==> src/rtl/adex_pkg.sv <==
// Shared constants, saturation helper and FSM state type for the AdEx neuron scheduler.
package adex_pkg;

  localparam logic signed [15:0] V_PEAK  = 16'sd20;
  localparam logic signed [15:0] V_RESET = -16'sd65;
  localparam logic signed [15:0] E_L     = -16'sd70;
  localparam logic signed [15:0] B_INC   = 16'sd8;
  localparam logic signed [15:0] A_GAIN  = 16'sd2;
  localparam int                 TAU_SHIFT = 4;

  typedef enum logic [2:0] {
    S_IDLE,
    S_FETCH,
    S_LOAD,
    S_CALC,
    S_WRITE,
    S_SPIKE,
    S_FIN
  } state_t;

  function automatic logic signed [15:0] sat16(input logic signed [31:0] x);
    if (x > 32'sd32767)
      return 16'sh7fff;
    else if (x < -32'sd32768)
      return 16'sh8000;
    else
      return x[15:0];
  endfunction

endpackage

==> src/rtl/adex_adapt_update.sv <==
// Adaptation current update: subthreshold drift toward A_GAIN*(v-E_L) plus the spike increment.
module adex_adapt_update
  import adex_pkg::*;
(
  input  logic signed [15:0] v,
  input  logic signed [15:0] u,
  output logic signed [15:0] u_new,
  output logic signed [15:0] u_spk
);

  logic signed [31:0] drive;
  logic signed [31:0] u_sum;
  logic signed [31:0] u_inc;

  always_comb begin
    drive = 32'(A_GAIN) * (32'(v) - 32'(E_L)) - 32'(u);
    u_sum = 32'(u) + (drive >>> TAU_SHIFT);
    u_new = sat16(u_sum);
    // Increment applies to the already saturated u_new, then saturates again.
    u_inc = 32'(u_new) + 32'(B_INC);
    u_spk = sat16(u_inc);
  end

endmodule

==> src/rtl/adex_neuron_scheduler.sv <==
// Walks every neuron once per timestep through the shared v datapath and emits spike events.
// state | meaning: IDLE wait start | FETCH current read | LOAD operands | CALC sample result
//                  WRITE write-back | SPIKE wait spike_ready | FIN done pulse
module adex_neuron_scheduler
  import adex_pkg::*;
#(
  parameter int N_NEURONS = 16,
  parameter int IDX_W     = 4
) (
  input  logic                    clk,
  input  logic                    rst_n,
  input  logic                    start,
  input  logic signed [15:0]      dt,
  output logic                    busy,
  output logic                    done,
  output logic [IDX_W-1:0]        cur_idx,
  output logic                    cur_rd,
  input  logic signed [15:0]      cur_I,
  output logic signed [15:0]      dp_v,
  output logic signed [15:0]      dp_u,
  output logic signed [15:0]      dp_I,
  output logic signed [15:0]      dp_dt,
  input  logic signed [31:0]      dp_v_next,
  output logic                    spike_valid,
  output logic [IDX_W-1:0]        spike_idx,
  input  logic                    spike_ready,
  input  logic [IDX_W-1:0]        rd_idx,
  output logic signed [15:0]      rd_v,
  output logic signed [15:0]      rd_u
);

  state_t state, state_nx;

  logic [IDX_W-1:0]   idx;
  logic signed [15:0] dt_q;
  logic signed [15:0] v_mem [N_NEURONS];
  logic signed [15:0] u_mem [N_NEURONS];
  logic signed [15:0] vs_q, un_q, us_q;
  logic               spk_q;
  logic signed [15:0] vs_w, un_w, us_w;
  logic               last, advance;

  adex_adapt_update u_adapt (
    .v     (dp_v),
    .u     (dp_u),
    .u_new (un_w),
    .u_spk (us_w)
  );

  assign vs_w    = sat16(dp_v_next);
  assign last    = (idx == IDX_W'(N_NEURONS - 1));
  assign cur_idx = idx;
  assign rd_v    = v_mem[rd_idx];
  assign rd_u    = u_mem[rd_idx];

  always_ff @(posedge clk or negedge rst_n) begin
    if (!rst_n)
      state <= S_IDLE;
    else
      state <= state_nx;
  end

  always_comb begin
    state_nx = state;
    busy     = 1'b1;
    done     = 1'b0;
    cur_rd   = 1'b0;
    advance  = 1'b0;
    case (state)
      S_IDLE: begin
        busy = 1'b0;
        if (start) state_nx = S_FETCH;
      end
      S_FETCH: begin
        cur_rd   = 1'b1;
        state_nx = S_LOAD;
      end
      S_LOAD:  state_nx = S_CALC;
      S_CALC:  state_nx = S_WRITE;
      S_WRITE: begin
        if (spk_q) state_nx = S_SPIKE;
        else       advance  = 1'b1;
      end
      S_SPIKE: advance = spike_ready;
      S_FIN: begin
        busy     = 1'b0;
        done     = 1'b1;
        state_nx = S_IDLE;
      end
      default: state_nx = S_IDLE;
    endcase
    if (advance) state_nx = last ? S_FIN : S_FETCH;
  end

  always_ff @(posedge clk or negedge rst_n) begin
    if (!rst_n) begin
      idx         <= '0;
      dt_q        <= '0;
      dp_v        <= '0;
      dp_u        <= '0;
      dp_I        <= '0;
      dp_dt       <= '0;
      vs_q        <= '0;
      un_q        <= '0;
      us_q        <= '0;
      spk_q       <= 1'b0;
      spike_valid <= 1'b0;
      spike_idx   <= '0;
      for (int i = 0; i < N_NEURONS; i++) begin
        v_mem[i] <= E_L;
        u_mem[i] <= '0;
      end
    end else begin
      case (state)
        S_IDLE: if (start) begin
          dt_q <= dt;
          idx  <= '0;
        end
        S_LOAD: begin
          dp_v  <= v_mem[idx];
          dp_u  <= u_mem[idx];
          dp_I  <= cur_I;
          dp_dt <= dt_q;
        end
        S_CALC: begin
          vs_q  <= vs_w;
          un_q  <= un_w;
          us_q  <= us_w;
          spk_q <= (vs_w >= V_PEAK);
        end
        S_WRITE: begin
          if (spk_q) begin
            v_mem[idx]  <= V_RESET;
            u_mem[idx]  <= us_q;
            spike_valid <= 1'b1;
            spike_idx   <= idx;
          end else begin
            v_mem[idx] <= vs_q;
            u_mem[idx] <= un_q;
          end
        end
        S_SPIKE: if (spike_ready) spike_valid <= 1'b0;
        default: ;
      endcase
      if (advance && !last) idx <= idx + IDX_W'(1);
    end
  end

endmodule

==> config.mk <==
export PLATFORM = ihp-sg13g2
export DESIGN_NAME = adex_neuron_scheduler
export DESIGN_NICKNAME = d
export VERILOG_FILES = /design/src/rtl/adex_pkg.sv /design/src/rtl/adex_adapt_update.sv /design/src/rtl/adex_neuron_scheduler.sv
export SDC_FILE = /design/constraint.sdc
export NUM_CORES = 1
export LEC_CHECK = 0
export ABC_CLOCK_PERIOD_IN_PS = 8600
export BUFFER_PORTS_ARGS = -buffer_cell sg13g2_buf_2
export CORE_ASPECT_RATIO = 0.5
export CORE_MARGIN = 20
export CORE_UTILIZATION = 32
export DETAILED_ROUTE_END_ITERATION = 8
export GPL_ROUTABILITY_DRIVEN = 0
export PLACE_DENSITY_LB_ADDON = 0.3
export SYNTH_ARGS = -nofsm -noshare
export SYNTH_HDL_FRONTEND = slang
export SYNTH_SLANG_ARGS = --single-unit
==> constraint.sdc <==
create_clock -name clk -period 8.6 [get_ports clk]
set_input_delay 1.72 -clock clk [delete_from_list [all_inputs] [get_ports clk]]
set_output_delay 1.72 -clock clk [all_outputs]
set_load 0.05 [all_outputs]
==> results of run 1 <==
[worst min-delay path: stages (launching register included)]
cell and delay (ns):
dfrbpq_1 0.18, nand2_1 0.04, o21ai_1 0.04
[flip-flops by register name, indices dropped and copies added (netlist names)]
| name | count |
|---|---|
| v_mem | 256 |
| dp_dt | 16 |
| dp_v | 16 |
| dt_q | 16 |
| spike_idx | 4 |
| cur_idx | 4 |
| us_q | 16 |
| un_q | 16 |
| spike_valid | 1 |
| spk_q | 1 |
| state | 3 |
| u_mem | 256 |
| dp_u | 16 |
| dp_I | 16 |
| vs_q | 16 |
[logic make-up after synthesis]
| logic type | after synthesis |
|---|---|
| and+or+nand+nor | 970 |
| DFF | 653 |
| muxes | 392 |
| buffers and inverters | 456 |
| xor gates and xnor gates | 70 |
| AOI/OAI and AO/OA | 836 |
[routing by layer]
layer / vias up / GRT usage [%]
Metal1: 13700 / -
Metal3: 588 / 13.3
Metal2: 13900 / 18.6
Metal5: - / 0
Metal4: 5 / 0.0715
[power by group through the flow]
stage                     Combinational (mW)  Sequential, mW  Clock (mW)
after floorplan                         3.99            5.27           0
after global placement                  5.27            5.16           0
after detailed placement                5.33            5.17           0
after CTS                               5.36            5.14        2.90
after global routing                    5.86            5.19        3.01
final                                   5.37            5.14        2.90
[stage by stage]
| stage | total power, mW | std cells | utilization [%] | worst slack (ns) |
|---|---|---|---|---|
| 6_report | 13.4 | 3793 | 35.9 | 3.13 |
| 5_1_grt | 14.1 | 3793 | 35.9 | 3.03 |
| 3_5_place_dp | 10.5 | 3679 | 33.4 | 3.11 |
| 3_3_place_gp | 10.4 | 3679 | 33.4 | 3.15 |
| 4_1_cts | 13.4 | 3793 | 35.9 | 3.12 |
| 2_1_floorplan | 9.26 | 3377 | - | 3.84 |
[area by class of cell]
cell class | count | area share (%)
repair buffers | 699 | 7.39
inverters | 59 | 0.445
multi-input cells | 2268 | 41.3
flip-flops and latches | 653 | 43.8
clock buffers | 114 | 7.05
[cells in the final DEF, fill, tap and decap left out, drive strengths merged, types with 25 or more instances in the layout]
master,n
a21o,30
a21oi,149
a221oi,29
buf,813
dfrbpq,653
inv,59
mux2,72
mux4,320
nand2,618
nand3,36
nor2,102
nor2b,30
nor3,33
o21ai,611
or2,25
xnor2,56
[final timing paths]
kind | startpoint | end | slack, ns | cells past startpoint
setup / recovery | rd_idx[1] | rd_u[11] | 3.13 | 6
hold / removal | vs_q[7]$_DFFE_PN0P_ | vs_q[7]$_DFFE_PN0P_ | 0.28 | 2
setup reg to reg | dp_v[7]$_DFFE_PN0P_ | us_q[6]$_DFFE_PN0P_ | 4.11 | 19
hold reg to reg | vs_q[7]$_DFFE_PN0P_ | vs_q[7]$_DFFE_PN0P_ | 0.28 | 2
max in group asynchronous | rst_n | u_mem[240]$_DFFE_PN0P_ | 5.24 | 9
min in group asynchronous | rst_n | u_mem[157]$_DFFE_PN0P_ | 1.66 | 1
==> results.md, run 1 <==
* Outcome: complete, but fails checks
* Failing checks: max-fanout violations
* Sw Share at 33.0%
* Vias per cell at 7.45
* Root buffer cell: buf_16
* Post-synthesis sequential area ratio at 48.7%
* Kind of critical path: in -> out
* DR WL/cell at 41.0 um
* GRT Util Overall at 7.90%
* Later-pin clock latency in the skew report at roughly 0.36 ns
* Final hold slack at between 0.2 and 0.3 ns
* Critical path's top delay family: buffers and inverters
* Vias at 28.3k
* Final Hold Fails at 0
* Placeable Area at 0.203 mm2
* Mux contribution to synthesized area at 20.5%
* Synth Register Bits at roughly 650
* Total wire length at between 150000 and 200000 um
* Synth-to-layout area growth at 11.2%
* Worst VDD drop at 0.00724 V
* TritonCTS clock tree: done
* Clk pwr share at 21.6%
* Type of destination of the critical path: output port
* Num Clock Sinks at 653
* Synthesized cell area at 0.0657 mm2
* Initial DRC Count at 1595
* Syn Nets at between 3k and 4k
* Metal4 WL post-DR at 4030 um
* Design area at roughly 0.073 mm2
* Maximum Capacitance Violations at 0
* Crit path max fanout at 8
* Simple-gate share of the synthesized area at 11.8%
* WL Metal2 at 79600 um
* Compound-Gate Fraction of Synth Area at 12.0%
* Slew Limit Fails at 0
* Psw at ~4.4 mW
* DP HPWL at ~120000 um
* Antenna Cells at 0
* Combinational Power Share at roughly two fifths
* Ports at 180
* Syn Area/Cell at 19.5 um2
* CP required at 6.88 ns
* Int Power at roughly 9 mW
* RSZ-0062 raised after global routing: no
* Synth Flop Type: dfrbpq_1
* Filler instances at 12.5k
* Setup violators final at 0
* CP Buf/Inv Count at 5
* Setup TNS at 0 ns
* Delay of the slowest critical-path stage at about 0.49 ns
* Nets at 3852
* Yosys top cell by area: dfrbpq_1
* CP most frequent cell: buf_2
* Maximum clock frequency at 183 MHz
* DP Area at 0.0679 mm2
* Maximum clock path buffer count at 3
* Worst setup skew after layout at around 0.028 ns
* Synth cell types at 36
* Share of the synthesized area in the top cell type at 48.7%
* Tmin final at 5.47 ns
* Leak at 8600 nW
* GRT Residual Overflow at 0
* Period utilization at a little under two thirds
* # rows at 84
* Critical Path Slowest Stage Cell: buf_1
* Register area at 0.0320 mm2
* Xor and xnor area share after synthesis at 1.55%
* Post-CTS Setup Inserts at 0
* Vias in the first global route at 28.9k
* Top cells by area, synth: dfrbpq_1 (49%), mux4_1 (19%), o21ai_1 (8.4%), nand2_1 (6.8%), buf_1 (3.9%)
* Largest family of logic cells by synthesized area: multiplexers
* Chip height at 360 um
* Ratio of cells with drive above 1 in the final layout at 8.17%
* Pwr Density at 184 mW/mm2
* Post_cts resized at 0
* Antenna-violating nets left at 0
* Metal3 WL at 71800 um
* Max-fanout violation count at 1
* Drt pass-1 iters at 5
* Total die area at 0.245 mm2
* Die width at about 680 um
* Cell Chain, Critical Path: buf_2, buf_2, buf_1, buf_1, mux4_1, buf_2
* Pin count of the biggest net entering global routing at 17
* # DRC at 0
* HP Class: reg -> reg
* Seq pwr share at 38.3%
* Initial Utilization at 32.3%
* Slew @ Worst Pin at 0.670 ns
* Multi-input gate area at 0.0302 mm2
* Port bufs at about 180
* List of most frequent post-synthesis cells: dfrbpq_1 (653), nand2_1 (618), o21ai_1 (611), buf_1 (353), mux4_1 (320)
* Highest layer used for signal routing: Metal5
* Synth Warn # at 1
* Synthesized instance count at 3377
* Worst path arrival time at 3.75 ns
* CTS Buf Count at just under 100
* H-tree levels at 4
* Slew margin rel. at 73.3%
* Reg clk slew, reported paths at 0.03 ns
* Initial antenna violation count at 0
* Startpoint Class: primary input
* First-pass GRT wire length at 229000 um
* Hold buffer count at cts at 0
* TAP cells at 0
* Count leader, synth: dfrbpq_1
(Power assumes the default switching activity.)
==> run 2: changes to the inputs <==
Settings changed: ABC_CLOCK_PERIOD_IN_PS 8600 to 5000.
Clock period 8.6 ns to 5 ns, I/O delays scaled along.
==> run 2 against run 1 <==
The flow still finishes with violations (max-fanout violations). Worst hold slack got worse by 0.0025 ns. Critical path depth is 16 higher. Sequential share of layout area is essentially flat. Sequential cell count unchanged. Global-route usage barely moved. Cell count is essentially flat. Total power is 72% higher. Design area hardly changed. Via count shrank 0.66%. Sequential power grew 72%. Clock skew up 0.0053 ns. Highest routed layer unchanged.
==> results.md, run 2 (synthesis results as in run 1) <==
* Max-fanout violation count at 1 (unchanged)
* FF-to-FF Start: dp_v[2]$_DFFE_PN0P_ (was dp_v[7]$_DFFE_PN0P_)
* Ratio of cells with drive above 1 in the final layout at 8.47% (was 8.17%)
* Placed cells at 3678 (was 3679)
* Post-route insts no fill at 3792 (was 3793)
* Antenna Cells at 0 (unchanged)
* Die width at 681 um (unchanged)
* CTS Buf Count at 99 (unchanged)
* Drt pass-1 iters at 5 (unchanged)
* Final WS setup at 0.438 ns (was 3.13 ns)
* Leak at 8590 nW (was 8600 nW)
* Startpoint Class: flop (was primary input)
* Delay of the slowest critical-path stage at 0.39 ns (was 0.49 ns)
* Commonest non-fill, non-tap cell in the layout: dfrbpq_1 (unchanged)
* Critical path's top delay family: compound AO/OA/AOI/OAI gates (was buffers and inverters)
* Vias per cell at 7.40 (was 7.45)
* Metal3 WL at 72500 um (was 71800 um)
* Kind of critical path: reg -> reg (was in -> out)
* Outcome: complete, but fails checks (unchanged)
* Initial DRC Count at 1569 (was 1595)
* Worst setup skew after layout at 0.0330 ns (was 0.0277 ns)
* Core Util, Final at 35.9% (about the same)
* Worst path arrival time at 4.78 ns (was 3.75 ns)
* Filler instances at 12.5k (about the same)
* Num Clock Sinks at 653 (unchanged)
* Setup WS pre-CTS at 0.575 ns (was 3.11 ns)
* Antenna-violating nets left at 0 (unchanged)
* Port bufs at 179 (unchanged)
* Maximum Capacitance Violations at 0 (unchanged)
* # DRC at 0 (unchanged)
* Slew @ Worst Pin at 1.04 ns (was 0.670 ns)
* Worst setup path startpoint: dp_v[2]$_DFFE_PN0P_ (was rd_idx[1])
* Reg clk slew, reported paths at 0.02 ns (was 0.03 ns)
* Commonest cells after routing, fill and taps aside: dfrbpq_1 (653), nand2_1 (618), o21ai_1 (611) (unchanged)
* CP most frequent cell: o21ai_1 (was buf_2)
* TAP cells at 0 (unchanged)
* Register area at 0.0320 mm2 (unchanged)
* # rows at 84 (unchanged)
* Setup TNS at 0 ns (unchanged)
* Initial Utilization at 32.3% (unchanged)
* Vias at 28.1k (was 28.3k)
* Maximum clock frequency at 219 MHz
* Slew margin rel. at 58.4% (was 73.3%)
* Total die area at 0.245 mm2 (unchanged)
* GRT Util Overall at 7.90% (about the same)
* TritonCTS clock tree: done (unchanged)
* Placeable Area at 0.203 mm2 (unchanged)
* HP Class: reg -> reg (unchanged)
* Min-delay src: un_q[7]$_DFFE_PN0P_ (was vs_q[7]$_DFFE_PN0P_)
* RSZ-0062 raised after global routing: no (unchanged)
* Chip height at 360 um (unchanged)
* Multi-input gate area at 0.0302 mm2 (unchanged)
* Top flop regs: u_mem (256), v_mem (256) (unchanged)
* Synth-to-layout area growth at 11.2% (about the same)
* DP HPWL at 122000 um (about the same)
* GRT Residual Overflow at 0 (unchanged)
* Later-pin clock latency in the skew report at 0.36 ns (about the same)
* Initial antenna violation count at 0 (unchanged)
* DR WL/cell at 41.0 um (about the same)
* Pwr Density at 315 mW/mm2 (was 184 mW/mm2)
* Metal4 WL post-DR at 4030 um (about the same)
* Worst VDD drop at 0.0119 V (was 0.00724 V)
* First-pass GRT wire length at 228000 um (was 229000 um)
* CP Buf/Inv Count at 4 (was 5)
* Setup violators final at 0 (unchanged)
* CP required at 5.21 ns (was 6.88 ns)
* Root buffer cell: buf_16 (unchanged)
* Final Hold Fails at 0 (unchanged)
* Post-CTS Setup Inserts at 0 (unchanged)
* Maximum clock path buffer count at 3 (unchanged)
* Pin count of the biggest net entering global routing at 17 (unchanged)
* H-tree levels at 4 (unchanged)
* Ports at 180 (unchanged)
* Period utilization at between 90% and 100%
* Critical Path Slowest Stage Cell: o21ai_1 (was buf_1)
* Hold buffer count at cts at 0 (unchanged)
* Failing checks: max-fanout violations (unchanged)
* Cell Chain, Critical Path: o21ai_1, buf_1, buf_1, nor3_2, o21ai_1, nand4_1, nor3_2, a221oi_1, xor2_1, o21ai_1, a221oi_1, o21ai_1, a221oi_1, mux2_1, a21oi_1, o21ai_1, or4_1, or3_1, buf_1, buf_1, a21oi_2, a21o_1 (was buf_2, buf_2, buf_1, buf_1, mux4_1, buf_2)
* Crit path max fanout at 8 (unchanged)
* WL Metal2 at 79000 um (was 79600 um)
* Nets at 3851 (was 3852)
* Type of destination of the critical path: flop (was output port)
* Reg-to-reg setup timing slack at 0.44 ns (was 4.11 ns)
* Tmin final at 4.56 ns
* Slew Limit Fails at 0 (unchanged)
* Total wire length at 156000 um (was 155000 um)
* Final hold slack at 0.281 ns (was 0.284 ns)
* Post_cts resized at 0 (unchanged)
* Vias in the first global route at 28.5k (was 28.9k)
-- run 2: area by class of cell --
| type | count | share of cell area, % |
|---|---|---|
| Clock buffer | 114 | 7.05 |
| Sequential cell | 653 | 43.8 |
| Timing Repair Buffer | 698 | 7.43 |
| Multi-Input combinational cell | 2268 | 41.3 |
| Inverter | 59 | 0.444 |
-- run 2: worst paths after layout --
path	to	depth (start not counted)
worst max-delay path	us_q[6]$_DFFE_PN0P_	22
worst min-delay path	un_q[7]$_DFFE_PN0P_	2
worst max register to register	us_q[6]$_DFFE_PN0P_	22
worst min register to register	un_q[7]$_DFFE_PN0P_	2
max in group asynchronous	v_mem[109]$_DFFE_PN1P_	7
min in group asynchronous	dp_u[14]$_DFFE_PN0P_	1
-- run 2: metrics by stage --
| step | power (mW) | area, um2 |
|---|---|---|
| 4_1_cts | 23.0 | 73100 |
| 6_report | 23.0 | 73100 |
| 3_5_place_dp | 18.0 | 67900 |
| 5_1_grt | 24.1 | 73100 |
| 2_1_floorplan | 15.9 | 65700 |
| 3_3_place_gp | 18.0 | 67900 |
-- run 2: worst reg2reg max path, stage by stage (launching register included) --
cell      delay (ns)
dfrbpq_1        0.23
o21ai_1         0.39
buf_1           0.26
buf_1           0.21
nor3_2          0.10
o21ai_1         0.15
nand4_1         0.16
nor3_2          0.22
a221oi_1        0.25
xor2_1          0.24
o21ai_1         0.16
a221oi_1        0.17
o21ai_1         0.11
a221oi_1        0.31
mux2_1          0.24
a21oi_1         0.09
o21ai_1         0.18
or4_1           0.26
or3_1           0.20
buf_1           0.15
buf_1           0.17
a21oi_2         0.08
a21o_1          0.07
-- run 2: power by group --
part | switching [mW] | internal [mW]
Sequential | 0.470 | 8.36
Clock | 1.66 | 3.29
Combinational | 5.43 | 3.78
Total | 7.56 | 15.4
-- run 2: per-layer routing --
layer / up-vias / part of all wire, % / GRT usage [%]
Metal1: 13700 / - / -
Metal3: 616 / 47 / 13.4
Metal4: 6 / 2.6 / 0.0798
Metal2: 13700 / 51 / 18.6
Metal5: - / 0.013 / 0
==> run 3: changes to the inputs <==
Settings changed: REMOVE_ABC_BUFFERS set to 1.
==> run 3 against run 2 <==
Critical endpoint is now us_q[7]$_DFFE_PN0P_. Design area hardly changed. Sequential cell count stayed put. Total power is 0.54% lower. Sequential power hardly changed. Routed wire length is 0.88% lower. Combinational power is 1% lower. First-iteration DRC count is 5.7% lower. The run still ends with max-fanout violations unresolved. Largest cell class unchanged. Largest power group unchanged.
==> results.md, run 3 (synthesis results as in run 1) <==
* Initial antenna violation count at 0 (unchanged)
* CP Buf/Inv Count at 2 (was 4)
* CP required at 5.23 ns (was 5.21 ns)
* Pwr Density at 313 mW/mm2 (was 315 mW/mm2)
* Design area at 0.0730 mm2 (was 0.0731 mm2)
* Worst VDD drop at 0.0165 V (was 0.0119 V)
* Outcome: complete, but fails checks (unchanged)
* Ports at 180 (unchanged)
* Top flop regs: u_mem (256), v_mem (256) (unchanged)
* Maximum clock frequency at 223 MHz (was 219 MHz)
* Combinational Power Share at 39.7% (was 40.1%)
* Reg clk slew, reported paths at 0.03 ns (was 0.02 ns)
* Delay of the slowest critical-path stage at 0.36 ns (was 0.39 ns)
* Min-delay src: vs_q[13]$_DFFE_PN0P_ (was un_q[7]$_DFFE_PN0P_)
* Filler instances at 12.5k (about the same)
* Worst setup skew after layout at 0.0167 ns (was 0.0330 ns)
* Drt pass-1 iters at 5 (unchanged)
* Ratio of cells with drive above 1 in the final layout at 8.42% (was 8.47%)
* FF-to-FF Start: dp_v[2]$_DFFE_PN0P_ (unchanged)
* TritonCTS clock tree: done (unchanged)
* Leak at 8590 nW (about the same)
* Maximum Capacitance Violations at 0 (unchanged)
* Pin count of the biggest net entering global routing at 17 (unchanged)
* Startpoint Class: flop (unchanged)
* Seq pwr share at 38.6% (was 38.4%)
* Total wire length at 154000 um (was 156000 um)
* Critical Path Slowest Stage Cell: a221oi_1 (was o21ai_1)
* Vias at 28.0k (was 28.1k)
* Worst setup path startpoint: dp_v[2]$_DFFE_PN0P_ (unchanged)
* Tmin final at 4.48 ns (was 4.56 ns)
* Antenna Cells at 0 (unchanged)
* Initial DRC Count at 1480 (was 1569)
* H-tree levels at 4 (unchanged)
* GRT Util Overall at 7.86% (was 7.90%)
* Maximum clock path buffer count at 3 (unchanged)
* WL Metal2 at 80100 um (was 79000 um)
* Int Power at 15.4 mW (about the same)
* Num Clock Sinks at 653 (unchanged)
* Core Util, Final at 35.9% (about the same)
* Hold buffer count at cts at 0 (unchanged)
* Vias per cell at 7.40 (about the same)
* Setup TNS at 0 ns (unchanged)
* Metal3 WL at 70500 um (was 72500 um)
* WHS Endpoint: vs_q[13]$_DFFE_PN0P_ (was un_q[7]$_DFFE_PN0P_)
* DR WL/cell at 40.7 um (was 41.0 um)
* Sw Share at 32.5% (was 32.9%)
* Hold depth at 2 (unchanged)
* Critical path's top delay family: compound AO/OA/AOI/OAI gates (unchanged)
* CTS Buf Count at 99 (unchanged)
* Highest layer used for signal routing: Metal5 (unchanged)
* Kind of critical path: reg -> reg (unchanged)
* Vias in the first global route at 28.8k (was 28.5k)
* Period utilization at 89.7% (was 91.2%)
* Slew Limit Fails at 0 (unchanged)
* Die width at 681 um (unchanged)
* Final hold slack at 0.278 ns (was 0.281 ns)
* Total power at 22.9 mW (was 23.0 mW)
* Cell Chain, Critical Path: o21ai_1, buf_1, xnor2_1, xnor2_1, nand2_1, nand4_1, a221oi_1, nand2_1, a21oi_1, a21oi_1, and3_1, a221oi_1, mux2_1, a21oi_1, o21ai_1, or4_1, or3_1, buf_1, o21ai_1, mux2_1 (was o21ai_1, buf_1, buf_1, nor3_2, o21ai_1, nand4_1, nor3_2, a221oi_1, xor2_1, o21ai_1, a221oi_1, o21ai_1, a221oi_1, mux2_1, a21oi_1, o21ai_1, or4_1, or3_1, buf_1, buf_1, a21oi_2, a21o_1)
* HP Class: reg -> reg (unchanged)
* Final Hold Fails at 0 (unchanged)
* Antenna-violating nets left at 0 (unchanged)
* Psw at 7.43 mW (was 7.56 mW)
* Total die area at 0.245 mm2 (unchanged)
* First-pass GRT wire length at 228000 um (about the same)
* Metal4 WL post-DR at 3620 um (was 4030 um)
* Slew @ Worst Pin at 0.632 ns (was 1.04 ns)
* Root buffer cell: buf_16 (unchanged)
* Later-pin clock latency in the skew report at 0.35 ns (was 0.36 ns)
* Post_cts resized at 0 (unchanged)
* DP HPWL at 120000 um (was 122000 um)
* Port bufs at 179 (unchanged)
* Max-fanout violation count at 1 (unchanged)
* Chip height at 360 um (unchanged)
* FF-to-FF path depth at 20 (was 22)
* # DRC at 0 (unchanged)
* Placeable Area at 0.203 mm2 (unchanged)
* Failing checks: max-fanout violations (unchanged)
* Crit path max fanout at 8 (unchanged)
* Commonest cells after routing, fill and taps aside: dfrbpq_1 (653), nand2_1 (618), o21ai_1 (611) (unchanged)
* Type of destination of the critical path: flop (unchanged)
* Setup violators final at 0 (unchanged)
* Initial Utilization at 32.3% (unchanged)
* Synth-to-layout area growth at 11.2% (about the same)
* DP Area at 0.0679 mm2 (about the same)
* Nets at 3848 (was 3851)
* RSZ-0062 raised after global routing: no (unchanged)
* Commonest non-fill, non-tap cell in the layout: dfrbpq_1 (unchanged)
* TAP cells at 0 (unchanged)
* Slew margin rel. at 74.8% (was 58.4%)
* Post-CTS Setup Inserts at 0 (unchanged)
* Worst path arrival time at 4.71 ns (was 4.78 ns)
* Clk pwr share at 21.6% (was 21.5%)
* Reg-to-reg setup timing slack at 0.52 ns (was 0.44 ns)
* R2R Path End: us_q[7]$_DFFE_PN0P_ (was us_q[6]$_DFFE_PN0P_)
* GRT Residual Overflow at 0 (unchanged)
* # rows at 84 (unchanged)
run 3: cell count changes in the layout (fill, tap and decap cells not counted):
cell	previous run	this run
buf_4	3	0
buf_2	188	189
buf_1	507	506
run 3: cell type report:
cell class              instances  area, um2  area share, %
flip-flops and latches        653      32000           43.8
multi-input cells            2268      30200           41.3
repair buffers                695       5390           7.38
clock buffers                 114       5150           7.05
inverters                      59        325          0.445
run 3: metal layers:
layer	track usage (%)	vias up
Metal1	-	13700
Metal2	18.8	13800
Metal3	13.1	557
Metal4	0.0948	4
Metal5	0	-
run 3: worst min-delay path: stages (launching register included):
cell and delay [ns]:
dfrbpq_1 0.17, nand2_1 0.03, o21ai_1 0.04
run 3: worst max path at each step:
stage / slack (ns) / cells after the start / end
after detailed placement: 0.54 / 22 / us_q[7]$_DFFE_PN0P_
final: 0.52 / 20 / us_q[7]$_DFFE_PN0P_
after global placement: 0.78 / 22 / us_q[7]$_DFFE_PN0P_
after CTS: 0.53 / 20 / us_q[5]$_DFFE_PN0P_
after floorplan: -0.76 / 3 / u_mem[100]$_DFFE_PN0P_
after global routing: 0.17 / 20 / us_q[7]$_DFFE_PN0P_
run 3: through the flow:
stage	setup slack, ns	cells
global placement	0.781	3675
global route	0.170	3789
CTS	0.532	3789
detailed placement	0.536	3675
floorplan	-0.760	2980
finish	0.515	3789
run 3: power groups by stage:
stage	logic (mW)	registers (mW)	clock network [mW]
final	9.09	8.84	4.95
after global routing	9.86	8.93	5.17
after global placement	8.98	8.88	0
after CTS	9.06	8.85	4.98
after detailed placement	9.01	8.90	0
after floorplan	6.75	9.40	0
